## config.mk

```make
export PLATFORM = asap7
export DESIGN_NAME = comp_divider_flat
export DESIGN_NICKNAME = d
export VERILOG_FILES = /design/src/rtl/comp_divider_if.sv /design/src/rtl/comp_divider.sv /design/src/flat_wrapper.sv
export SDC_FILE = /design/constraint.sdc
export NUM_CORES = 1
export LEC_CHECK = 0
export ABC_AREA = 1
export BUFFER_PORTS_ARGS = -buffer_cell BUFx2_ASAP7_75t_R
export CORE_MARGIN = 1.2
export CORE_UTILIZATION = 55
export CORNER = TC
export CTS_BUF_LIST = BUFx8_ASAP7_75t_R
export DETAILED_ROUTE_END_ITERATION = 8
export MAX_ROUTING_LAYER = M5
export PLACE_DENSITY = 0.86
export SLEW_MARGIN = 20
export SYNTH_ARGS = -nofsm -noshare
export SYNTH_HDL_FRONTEND = slang
export SYNTH_SLANG_ARGS = --single-unit
```

## constraint.sdc

```tcl
# times in ps, capacitances in fF
create_clock -name clk -period 330 [get_ports clk]
set_input_delay 66 -clock clk [delete_from_list [all_inputs] [get_ports clk]]
set_output_delay 66 -clock clk [all_outputs]
set_load 5 [all_outputs]
```

## src/rtl/comp_divider_if.sv

```systemverilog
// Run/ready handshake bundle for the sequential divider. The master supplies
// operands and run, and the slave returns the registered results and ready.
interface comp_divider_if #(parameter int WIDTH = 32);
    logic [2*WIDTH-1:0] Dividend;
    logic [WIDTH-1:0]   Divisor;
    logic               run;
    logic [WIDTH-1:0]   Quotient;
    logic [WIDTH-1:0]   Remainder;
    logic               error;
    logic               ready;

    modport master (
        output Dividend, Divisor, run,
        input  Quotient, Remainder, error, ready
    );

    modport slave (
        input  Dividend, Divisor, run,
        output Quotient, Remainder, error, ready
    );
endinterface

```

## src/rtl/comp_divider.sv

```systemverilog
// Sequential unsigned restoring divider: 2*WIDTH / WIDTH -> WIDTH quotient and
// remainder, one quotient bit per clock, using the multiplier's run/ready handshake.
module comp_divider #(
    parameter int WIDTH = 32
) (
    input  logic          clk,
    input  logic          reset,
    comp_divider_if.slave bus
);
    localparam int CW = $clog2(WIDTH + 1);

    typedef enum logic [1:0] {IDLE, CALC, DONE} state_t;

    state_t           state, state_nx;
    // Partial remainder is kept at WIDTH bits: it stays below the divisor between steps.
    logic [WIDTH-1:0] r_q;
    logic [WIDTH-1:0] q_q;
    logic [WIDTH-1:0] d_q;
    logic [CW-1:0]    cnt;

    logic [WIDTH-1:0] quo, rem;
    logic             err, rdy;

    logic             start_err;
    logic [WIDTH:0]   r_sh;
    logic [WIDTH-1:0] r_diff;
    logic             r_ge;
    logic [WIDTH-1:0] r_next;
    logic [WIDTH-1:0] q_next;
    logic             last_step;

    assign bus.Quotient  = quo;
    assign bus.Remainder = rem;
    assign bus.error     = err;
    assign bus.ready     = rdy;

    // One restoring step: shift {R,Q} left, compare at WIDTH+1 bits, subtract if it fits.
    always_comb begin
        start_err = (bus.Divisor == '0) ||
                    (bus.Dividend[2*WIDTH-1:WIDTH] >= bus.Divisor);
        r_sh      = {r_q, q_q[WIDTH-1]};
        r_ge      = (r_sh >= {1'b0, d_q});
        // The true difference is below D, so the low WIDTH bits hold it exactly.
        r_diff    = r_sh[WIDTH-1:0] - d_q;
        r_next    = r_ge ? r_diff : r_sh[WIDTH-1:0];
        q_next    = {q_q[WIDTH-2:0], r_ge};
        last_step = (cnt == CW'(WIDTH - 1));
    end

    // State register.
    always_ff @(posedge clk) begin
        if (!reset) state <= IDLE;
        else        state <= state_nx;
    end

    // Next-state logic.
    always_comb begin
        state_nx = state;
        case (state)
            IDLE:    if (bus.run) state_nx = start_err ? DONE : CALC;
            CALC:    if (last_step) state_nx = DONE;
            DONE:    if (!bus.run) state_nx = IDLE;
            default: state_nx = IDLE;
        endcase
    end

    // Datapath and result registers; operands are captured only on the start edge.
    always_ff @(posedge clk) begin
        if (!reset) begin
            r_q <= '0;
            q_q <= '0;
            d_q <= '0;
            cnt <= '0;
            quo <= '0;
            rem <= '0;
            err <= 1'b0;
            rdy <= 1'b0;
        end else begin
            case (state)
                IDLE: begin
                    if (bus.run) begin
                        d_q <= bus.Divisor;
                        r_q <= bus.Dividend[2*WIDTH-1:WIDTH];
                        q_q <= bus.Dividend[WIDTH-1:0];
                        cnt <= '0;
                        err <= start_err;
                        if (start_err) begin
                            quo <= '1;
                            rem <= bus.Dividend[WIDTH-1:0];
                            rdy <= 1'b1;
                        end
                    end
                end
                CALC: begin
                    r_q <= r_next;
                    q_q <= q_next;
                    cnt <= cnt + CW'(1);
                    if (last_step) begin
                        quo <= q_next;
                        rem <= r_next;
                        rdy <= 1'b1;
                    end
                end
                DONE: begin
                    if (!bus.run) rdy <= 1'b0;
                end
                default: ;
            endcase
        end
    end
endmodule
```

## src/flat_wrapper.sv

```systemverilog
// flat-port wrapper written by rule: the top's interface ports become plain ports
module comp_divider_flat 
#(
    parameter int WIDTH = 32
)
  (clk, reset, bus_Dividend, bus_Divisor, bus_run, bus_Quotient, bus_Remainder, bus_error, bus_ready);
  comp_divider_if #(.WIDTH(WIDTH)) bus_i ();
  input  logic clk;
  input  logic reset;
  input wire logic [$bits(bus_i.Dividend)-1:0] bus_Dividend;
  input wire logic [$bits(bus_i.Divisor)-1:0] bus_Divisor;
  input wire logic [$bits(bus_i.run)-1:0] bus_run;
  output wire logic [$bits(bus_i.Quotient)-1:0] bus_Quotient;
  output wire logic [$bits(bus_i.Remainder)-1:0] bus_Remainder;
  output wire logic [$bits(bus_i.error)-1:0] bus_error;
  output wire logic [$bits(bus_i.ready)-1:0] bus_ready;
  assign bus_i.Dividend = bus_Dividend;
  assign bus_i.Divisor = bus_Divisor;
  assign bus_i.run = bus_run;
  assign bus_Quotient = bus_i.Quotient;
  assign bus_Remainder = bus_i.Remainder;
  assign bus_error = bus_i.error;
  assign bus_ready = bus_i.ready;
  comp_divider #(.WIDTH(WIDTH)) u_core (.clk(clk), .reset(reset), .bus(bus_i));
endmodule
```

==> results of run 1 <==
## per-stage QoR
stage	utilization, %	cell area (sq um)	instances	setup WS [ps]	TNS (ps)
after floorplan	-	188	1582	-37.3	-2373
after CTS	69.5	231	2117	-32.1	-1707
after global routing	70.3	233	2126	-54.0	-3053
final	70.3	233	2126	-48.5	-2565
after detailed placement	66.6	221	2064	-45.7	-3882
after global placement	66.6	221	2064	-43.0	-3471
## cells by family (layout without fill, tap and decap cells)
group | count (synthesis) | in the layout | share of synthesized area [%]
compound gates | 556 | 556 | 33.9
xor+xnor | 74 | 74 | 6.37
fa+ha+maj | 15 | 15 | 1.09
buf+inv | 339 | 749 | 9.57
flops | 170 | 170 | 26.6
simple gates | 428 | 428 | 22.5
## area by class of cell
class | count | area (sq um) | area share, %
tap | 134 | 3.91 | 1.67
inverter | 262 | 12.0 | 5.15
multi-input combinational | 1073 | 121 | 51.8
clock buffer | 17 | 2.97 | 1.27
sequential | 170 | 49.6 | 21.2
clock inverter | 15 | 3.21 | 1.37
timing repair buffer | 455 | 40.8 | 17.5
## metal layers
layer  track usage, %  vias to the layer above
M7                  -                        -
M6                  -                        0
M5               4.16                        0
M4               2.43                      171
M3               27.6                     1131
M2               28.8                     8087
M1                  -                     5886
## flip-flops by register name, indices dropped and copies added (netlist names)
| name | cells |
|---|---|
| u_core.bus.Quotient | 32 |
| u_core.bus.error | 1 |
| u_core.q_q | 32 |
| u_core.r_q | 32 |
| u_core.d_q | 32 |
| u_core.bus.Remainder | 32 |
| u_core.state | 2 |
| u_core.bus.ready | 1 |
| u_core.cnt | 6 |
## path summary, 6_finish.rpt
check / startpoint / end / slack, ps / cells past startpoint
max: u_core.r_q[9] / u_core.r_q[23] / -48 / 15
min: bus_run / u_core.bus.error / 17 / 2
min reg2reg: u_core.bus.error / u_core.bus.error / 62 / 1
max reg2reg: u_core.r_q[9] / u_core.r_q[23] / -48 / 15
## cells in the final DEF, fill, tap and decap left out, types with 8 or more instances in the layout
master and n:
XOR2x2_ASAP7_75t_R 36, NOR2x2_ASAP7_75t_R 73, INVx2_ASAP7_75t_R 19, BUFx12f_ASAP7_75t_R 8, BUFx6f_ASAP7_75t_R 18, OA21x2_ASAP7_75t_R 137
NAND2x1_ASAP7_75t_R 89, BUFx8_ASAP7_75t_R 17, OAI21x1_ASAP7_75t_R 126, MAJx2_ASAP7_75t_R 14, NOR2x1_ASAP7_75t_R 155, NAND2x2_ASAP7_75t_R 14
AOI211x1_ASAP7_75t_R 32, AOI21x1_ASAP7_75t_R 183, OA211x2_ASAP7_75t_R 9, BUFx2_ASAP7_75t_R 163, NAND3x1_ASAP7_75t_R 13, AND3x1_ASAP7_75t_R 40
DFFHQNx1_ASAP7_75t_R 168, AND2x2_ASAP7_75t_R 32, BUFx3_ASAP7_75t_R 262, AO21x1_ASAP7_75t_R 61, XNOR2x2_ASAP7_75t_R 37, INVx1_ASAP7_75t_R 238
## where the power goes
group	switching (mW)	internal, mW	leakage, nW
logic	0.893	0.692	161
clock network	0.284	0.209	6.38
registers	0.0459	0.734	38.5
total	1.22	1.63	206
## timing repair
item / 4_1_cts / 5_1_grt
setup endpoints to repair: 64 / 75
hold endpoints to repair: 0 / 0
pin swaps: 48 / 30
hold buffers: 0 / 0
gates cloned: 4 / 1
gates resized for setup: 35 / 27
setup buffers: 18 / 8
## worst register-to-register path, stage by stage, from the launching register on
cell	delay, ps
DFFHQNx1_ASAP7_75t_R	66
INVx2_ASAP7_75t_R	20
BUFx3_ASAP7_75t_R	21
NAND2x1_ASAP7_75t_R	13
AOI21x1_ASAP7_75t_R	17
AOI21x1_ASAP7_75t_R	15
OAI21x1_ASAP7_75t_R	22
AOI21x1_ASAP7_75t_R	20
BUFx3_ASAP7_75t_R	24
AOI21x1_ASAP7_75t_R	18
OAI21x1_ASAP7_75t_R	15
BUFx6f_ASAP7_75t_R	32
BUFx12f_ASAP7_75t_R	26
AOI21x1_ASAP7_75t_R	21
NOR2x1_ASAP7_75t_R	19
AOI21x1_ASAP7_75t_R	16
==> tab_implementation.tex, run 1 <==
\begin{tabular}{lr}
\hline
Metric & Value \\
\hline
\multicolumn{2}{l}{\textbf{Drt}} \\
\quad Number of antenna-violating nets in the routed design & 0 \\
\quad DRT Pass-1 Iters & 4 \\
\quad Routed length on M4 & roughly 540 microns \\
\quad Number of DRC markers after the initial detailed-route iteration & 302 \\
\quad Detailed-route wire length per cell & around 2.3 microns \\
\quad Total wire length & 4790 microns \\
\quad Post-detailed-route via-to-cell ratio & slightly above 7 \\
\quad Routed length on M3 & 2440 microns \\
\quad \# DRC & 0 \\
\quad Highest metal layer with signal wires & M5 \\
\quad Total number of vias & 15300 \\
\quad Wire length the detailed router placed on M2 & between 1500 and 2000 microns \\
\multicolumn{2}{l}{\textbf{Outcome}} \\
\quad Result of the run & complete, but fails checks \\
\quad Failing checks & setup timing \\
\multicolumn{2}{l}{\textbf{Synthesis}} \\
\quad Mapped Nets & 1682 \\
\quad Commonest cells post-synth & INVx1\_ASAP7\_75t\_R (252), AOI21x1\_ASAP7\_75t\_R (183), NOR2x1\_ASAP7\_75t\_R (179) \\
\quad Share of Yosys cell area claimed by the top area cell type & between 20\% and 30\% \\
\quad Synth top area cells & DFFHQNx1\_ASAP7\_75t\_R (27\%), AOI21x1\_ASAP7\_75t\_R (11\%), NOR2x1\_ASAP7\_75t\_R (8.4\%), OAI21x1\_ASAP7\_75t\_R (7.9\%), OA21x2\_ASAP7\_75t\_R (7.5\%) \\
\quad Area leader, netlist & DFFHQNx1\_ASAP7\_75t\_R \\
\quad Post-synthesis instance area & 187 sq um \\
\quad Number of different library cells in the post-synthesis netlist & 34 \\
\quad Mean post-synth cell area & 0.118 sq um \\
\quad Number of instances in the synthesized netlist & 1582 \\
\quad Asr flop ratio synth & 0\% \\
\quad Leading register cell type out of synthesis & DFFHQNx1\_ASAP7\_75t\_R \\
\quad Number of synthesized register bits & 170 \\
\quad Synth warnings & 1 \\
\quad Most common cell in the synthesized netlist & INVx1\_ASAP7\_75t\_R \\
\quad Proportion of synthesized chip area in sequential cells & 26.6\% \\
\multicolumn{2}{l}{\textbf{Clock network}} \\
\quad H-tree depth & 4 \\
\quad Post-CTS clock slew at the launch and capture registers of the worst setup and hold paths & 21 ps \\
\quad Buffers from clock root to sink, at most & 2 \\
\quad Clock tree from TritonCTS & built \\
\quad Cell at the root of the clock tree & BUFx8\_ASAP7\_75t\_R \\
\quad CTS Sinks & 170 \\
\quad Worst-Skew Late Latency & 70 ps \\
\quad TritonCTS Buffers & 17 \\
\multicolumn{2}{l}{\textbf{Global routing}} \\
\quad Global-route wire length before repair & 7260 microns \\
\quad Total Routing Usage GR & between 10\% and 20\% \\
\quad Pin count of the biggest net entering global routing & 66 \\
\quad GRT overflow & 0 \\
\quad Via count of the first global-routing pass & 14300 \\
\multicolumn{2}{l}{\textbf{Setup path}} \\
\quad Worst path required time & 383 ps \\
\quad Cell type with the highest occurrence count on the critical path & AOI21x1\_ASAP7\_75t\_R \\
\quad Worst endpoint data arrival time & roughly 430 ps \\
\quad Peak per-stage delay on the critical path & between 60 and 70 ps \\
\quad Cell family contributing the most delay on the critical path & compound AO/OA/AOI/OAI gates \\
\quad Worst path cell trace & INVx2 > BUFx3 > NAND2x1 > AOI21x1 > AOI21x1 > OAI21x1 > AOI21x1 > BUFx3 > AOI21x1 > OAI21x1 > BUFx6f > BUFx12f > AOI21x1 > NOR2x1 > AOI21x1 \\
\quad Cell at the slowest stage of the critical path & DFFHQNx1\_ASAP7\_75t\_R \\
\quad WS Path Type & flip-flop to flip-flop \\
\quad Critical-path maximum fanout & 6 \\
\quad Number of buffers and inverters on the critical path & 5 \\
\quad Startpoint types & flip-flop \\
\quad CP endpoint kind & flip-flop \\
\multicolumn{2}{l}{\textbf{Timing}} \\
\quad Relative max-transition margin & 38.0\% \\
\quad Fin crit share & 115\% \\
\quad Total setup violations reported at the end of the flow & 66 \\
\quad Worst Hold Margin & 16.7 ps \\
\quad Final worst clock skew & around 7.9 ps \\
\quad RSZ-0062 raised after global routing & yes \\
\quad Slew Limit Fails & 0 \\
\quad Fin crit period & 378 ps \\
\quad Peak Freq & 2640 MHz \\
\quad Post-route worst setup slack & -48.5 ps \\
\quad Hold Violations, Final & 0 \\
\quad Worst slew pin tran & 199 ps \\
\multicolumn{2}{l}{\textbf{Power and ir drop}} \\
\quad Peak VDD IR & 4920 uV \\
\quad Pwr/cell area & 12200 nW/um\^{}2 \\
\quad PnR Total Power & 2.86 mW \\
\quad Leak Pwr & 206 nW \\
\multicolumn{2}{l}{\textbf{Die}} \\
\quad I/O pin count & 165 \\
\quad Standard-cell rows & 67 \\
\quad Core Region & 332 sq um \\
\quad Height of the die & 20.8 microns \\
\quad Die area & 433 sq um \\
\quad Starting Density & $\sim$56\% \\
\quad Die width & 20.8 microns \\
\multicolumn{2}{l}{\textbf{Final layout}} \\
\quad Final layout net count & around 2100 \\
\quad Number of filler instances in the final layout & 1432 \\
\quad Area growth from synthesis to layout & 25.2\% \\
\quad Fraction of layout instances using a drive strength above 1 & 43.9\% \\
\quad Antenna cell count & 0 \\
\multicolumn{2}{l}{\textbf{Place}} \\
\quad Post-detail-place hpwl & 3480 microns \\
\quad Last weighted congestion value of the routability-driven placer & 0.683 \\
\quad Number of buffer cells added on primary ports & 164 \\
\multicolumn{2}{l}{\textbf{Flow run}} \\
\quad Max-capacitance violation count & 0 \\
\multicolumn{2}{l}{\textbf{Min path}} \\
\quad Worst hold-check path type & input port to flip-flop \\
\hline
\end{tabular}
(Power assumes the default switching activity.)
==> inputs of run 2 (changes only) <==
GPL_TIMING_DRIVEN = 0   (was unset)
==> tab_implementation.tex, run 2 (synthesis results as in run 1) <==
\begin{tabular}{lr}
\hline
Metric & Value \\
\hline
\multicolumn{2}{l}{\textbf{Timing}} \\
\quad Fin crit period & roughly 380 ps \\
\quad Post-route worst setup slack & -54.6 ps \\
\quad Slew Limit Fails & 0 \\
\quad Peak Freq & approximately 2600 MHz \\
\quad Final sum of negative setup slack & -3210 ps \\
\quad Hold Violations, Final & 0 \\
\quad Worst slew pin tran & 101 ps \\
\quad Worst Hold Margin & 21.3 ps \\
\quad RSZ-0062 raised after global routing & yes \\
\quad Total setup violations reported at the end of the flow & 91 \\
\quad Relative max-transition margin & 68.3\% \\
\quad Fin crit share & 117\% \\
\quad Final worst clock skew & 5.44 ps \\
\multicolumn{2}{l}{\textbf{Clock network}} \\
\quad Worst-Skew Late Latency & 68 ps \\
\quad Post-cts hold buffer count & 0 \\
\quad H-tree depth & 4 \\
\quad CTS Sinks & between 150 and 200 \\
\quad Clock tree from TritonCTS & built \\
\quad Post-CTS clock slew at the launch and capture registers of the worst setup and hold paths & 21 ps \\
\quad Buffers from clock root to sink, at most & 2 \\
\quad TritonCTS Buffers & 17 \\
\quad Cell at the root of the clock tree & BUFx8\_ASAP7\_75t\_R \\
\multicolumn{2}{l}{\textbf{Power and ir drop}} \\
\quad Peak VDD IR & 4890 uV \\
\quad Power share of the clock group & 18.4\% \\
\quad Leak Pwr & 192 nW \\
\quad Switch Pwr & around 1.2 mW \\
\quad Part of the power in combinational logic & between 50\% and 60\% \\
\quad Net switching share of the total power & 43.9\% \\
\quad Pwr/cell area & between 10000 and 15000 nW/um\^{}2 \\
\quad Int Pwr & 1.55 mW \\
\quad Sequential share of power & between 20\% and 30\% \\
\multicolumn{2}{l}{\textbf{Final layout}} \\
\quad Final layout net count & 1985 \\
\quad Fraction of layout instances using a drive strength above 1 & 41.2\% \\
\quad Number of filler instances in the final layout & 1474 \\
\quad Antenna cell count & 0 \\
\quad Commonest non-fill, non-tap cell in the layout & INVx1\_ASAP7\_75t\_R \\
\quad Area growth from synthesis to layout & 20.3\% \\
\quad Top library cells by usage in the layout, fill and taps aside & INVx1\_ASAP7\_75t\_R (239), BUFx2\_ASAP7\_75t\_R (222), AOI21x1\_ASAP7\_75t\_R (183) \\
\multicolumn{2}{l}{\textbf{Place}} \\
\quad Number of buffer cells added on primary ports & about 160 \\
\quad Post-detail-place hpwl & 3670 microns \\
\quad Last weighted congestion value of the routability-driven placer & between 0.7 and 0.8 \\
\multicolumn{2}{l}{\textbf{Die}} \\
\quad Standard-cell rows & 67 \\
\quad Die area & 433 sq um \\
\quad Height of the die & 20.8 microns \\
\quad Starting Density & 56.2\% \\
\quad I/O pin count & about 170 \\
\quad Core Region & 332 sq um \\
\quad Die width & 20.8 microns \\
\multicolumn{2}{l}{\textbf{Global routing}} \\
\quad Pin count of the biggest net entering global routing & 20 \\
\quad Global-route wire length before repair & 7200 microns \\
\quad GRT overflow & 0 \\
\quad Total Routing Usage GR & 17.1\% \\
\quad Via count of the first global-routing pass & 13500 \\
\multicolumn{2}{l}{\textbf{Setup path}} \\
\quad Cell at the slowest stage of the critical path & DFFHQNx2\_ASAP7\_75t\_R \\
\quad Startpoint types & flip-flop \\
\quad CP endpoint kind & flip-flop \\
\quad Worst path required time & 382 ps \\
\quad Cell type with the highest occurrence count on the critical path & NOR2x2\_ASAP7\_75t\_R \\
\quad Worst path cell trace & XOR2x2 > NOR2x2 > NAND2x2 > INVx3 > NAND2x2 > NOR2x2 > INVx2 > OAI21x1 > AOI21x1 > NAND2x2 > BUFx12f > NOR2x2 > NOR2x2 > AOI21x1 \\
\quad Origin of the critical flop-to-flop path & u\_core.r\_q[15] \\
\quad Cell family contributing the most delay on the critical path & simple AND/OR/NAND/NOR gates \\
\quad Count of cells along the worst register-to-register path & 14 \\
\quad Flop-to-flop setup slack & -55 ps \\
\quad Critical-path maximum fanout & 8 \\
\quad Worst endpoint data arrival time & roughly 440 ps \\
\quad WS Path Type & flip-flop to flip-flop \\
\quad Number of buffers and inverters on the critical path & 3 \\
\quad Reg-to-reg endpoint & u\_core.bus.Remainder[13] \\
\quad Peak per-stage delay on the critical path & 72 ps \\
\multicolumn{2}{l}{\textbf{Drt}} \\
\quad DRT Pass-1 Iters & 6 \\
\quad Routed length on M4 & 646 microns \\
\quad Number of DRC markers after the initial detailed-route iteration & 244 \\
\quad Total number of vias & roughly 15000 \\
\quad Detailed-route wire length per cell & 2.46 microns \\
\quad Post-detailed-route via-to-cell ratio & 7.42 \\
\quad Number of antenna-violating nets in the routed design & 0 \\
\quad \# DRC & 0 \\
\quad Total wire length & approximately 5000 microns \\
\quad Routed length on M3 & 2450 microns \\
\quad Wire length the detailed router placed on M2 & 1720 microns \\
\multicolumn{2}{l}{\textbf{Min path}} \\
\quad Worst hold-check path type & input port to flip-flop \\
\quad Startpoint of the lowest-slack hold path & bus\_run \\
\quad Cells on Worst Hold Path & 2 \\
\quad Endpoint of the worst hold-timing path & u\_core.bus.error \\
\multicolumn{2}{l}{\textbf{Outcome}} \\
\quad Result of the run & complete, but fails checks \\
\quad Failing checks & setup timing \\
\multicolumn{2}{l}{\textbf{Flow run}} \\
\quad Max-capacitance violation count & 0 \\
\hline
\end{tabular}
run 2: area by class of cell:
cell class              count  area (sq um)  area share, %
clock inverters            15          3.92           1.75
clock buffers              17          2.97           1.33
multi-input cells        1073           121           53.8
repair buffers            285          23.7           10.6
inverters                 262          12.0           5.35
well taps                 134          3.91           1.74
plain buffers              76          7.41           3.30
flip-flops and latches    170          49.7           22.1
run 2: what timing repair did:
item	in CTS	in global routing
resized for setup	51	26
setup endpoints to repair	126	114
cloned	5	1
setup buffers	80	37
pin swaps	60	28
run 2: how the worst max path moves through the flow:
stage / start / cells past startpoint / endpoint / slack (ps)
global route: u_core.r_q[15] / 14 / u_core.bus.Remainder[13] / -62
global placement: bus_Divisor[31] / 15 / u_core.bus.Quotient[0] / -111
detailed placement: bus_Dividend[63] / 15 / u_core.bus.Quotient[0] / -113
finish: u_core.r_q[15] / 14 / u_core.bus.Remainder[13] / -55
floorplan: u_core.r_q[16] / 13 / u_core.bus.Remainder[16] / -37
CTS: u_core.r_q[12] / 14 / u_core.bus.Remainder[12] / -49
run 2: power by group through the flow:
stage                     sequential [mW]  clock, mW  combinational [mW]
after floorplan                     0.817          0                1.07
after global placement              0.823          0                1.25
after detailed placement            0.824          0                1.26
after CTS                           0.786      0.504                1.38
after global routing                0.789      0.521                1.52
final                               0.785      0.510                1.47
run 2: per-stage QoR:
stage	util, %	total power, mW	cells	cell area, sq um	worst slack (ps)
final	67.6	2.77	2032	224	-54.6
after floorplan	-	1.89	1582	188	-37.3
after detailed placement	61.3	2.09	1879	203	-113
after CTS	66.3	2.67	1995	220	-48.8
after global placement	61.3	2.07	1879	203	-111
after global routing	67.6	2.83	2032	224	-62.0
run 2: per-layer routing:
layer / track usage, % / part of all wire, % / vias to the layer above
M1: - / - / 5698
M2: 30.3 / 34 / 8072
M3: 26.9 / 49 / 1147
M4: 3.36 / 13 / 165
M5: 2.97 / 3.7 / 0
M6: - / 0 / 0
M7: - / 0 / -
run 2: worst register-to-register path: stages (launching register included):
cell and delay, ps:
DFFHQNx2_ASAP7_75t_R 72, XOR2x2_ASAP7_75t_R 49, NOR2x2_ASAP7_75t_R 21, NAND2x2_ASAP7_75t_R 20, INVx3_ASAP7_75t_R 12, NAND2x2_ASAP7_75t_R 15, NOR2x2_ASAP7_75t_R 17, INVx2_ASAP7_75t_R 10
OAI21x1_ASAP7_75t_R 13, AOI21x1_ASAP7_75t_R 22, NAND2x2_ASAP7_75t_R 33, BUFx12f_ASAP7_75t_R 38, NOR2x2_ASAP7_75t_R 18, NOR2x2_ASAP7_75t_R 15, AOI21x1_ASAP7_75t_R 15
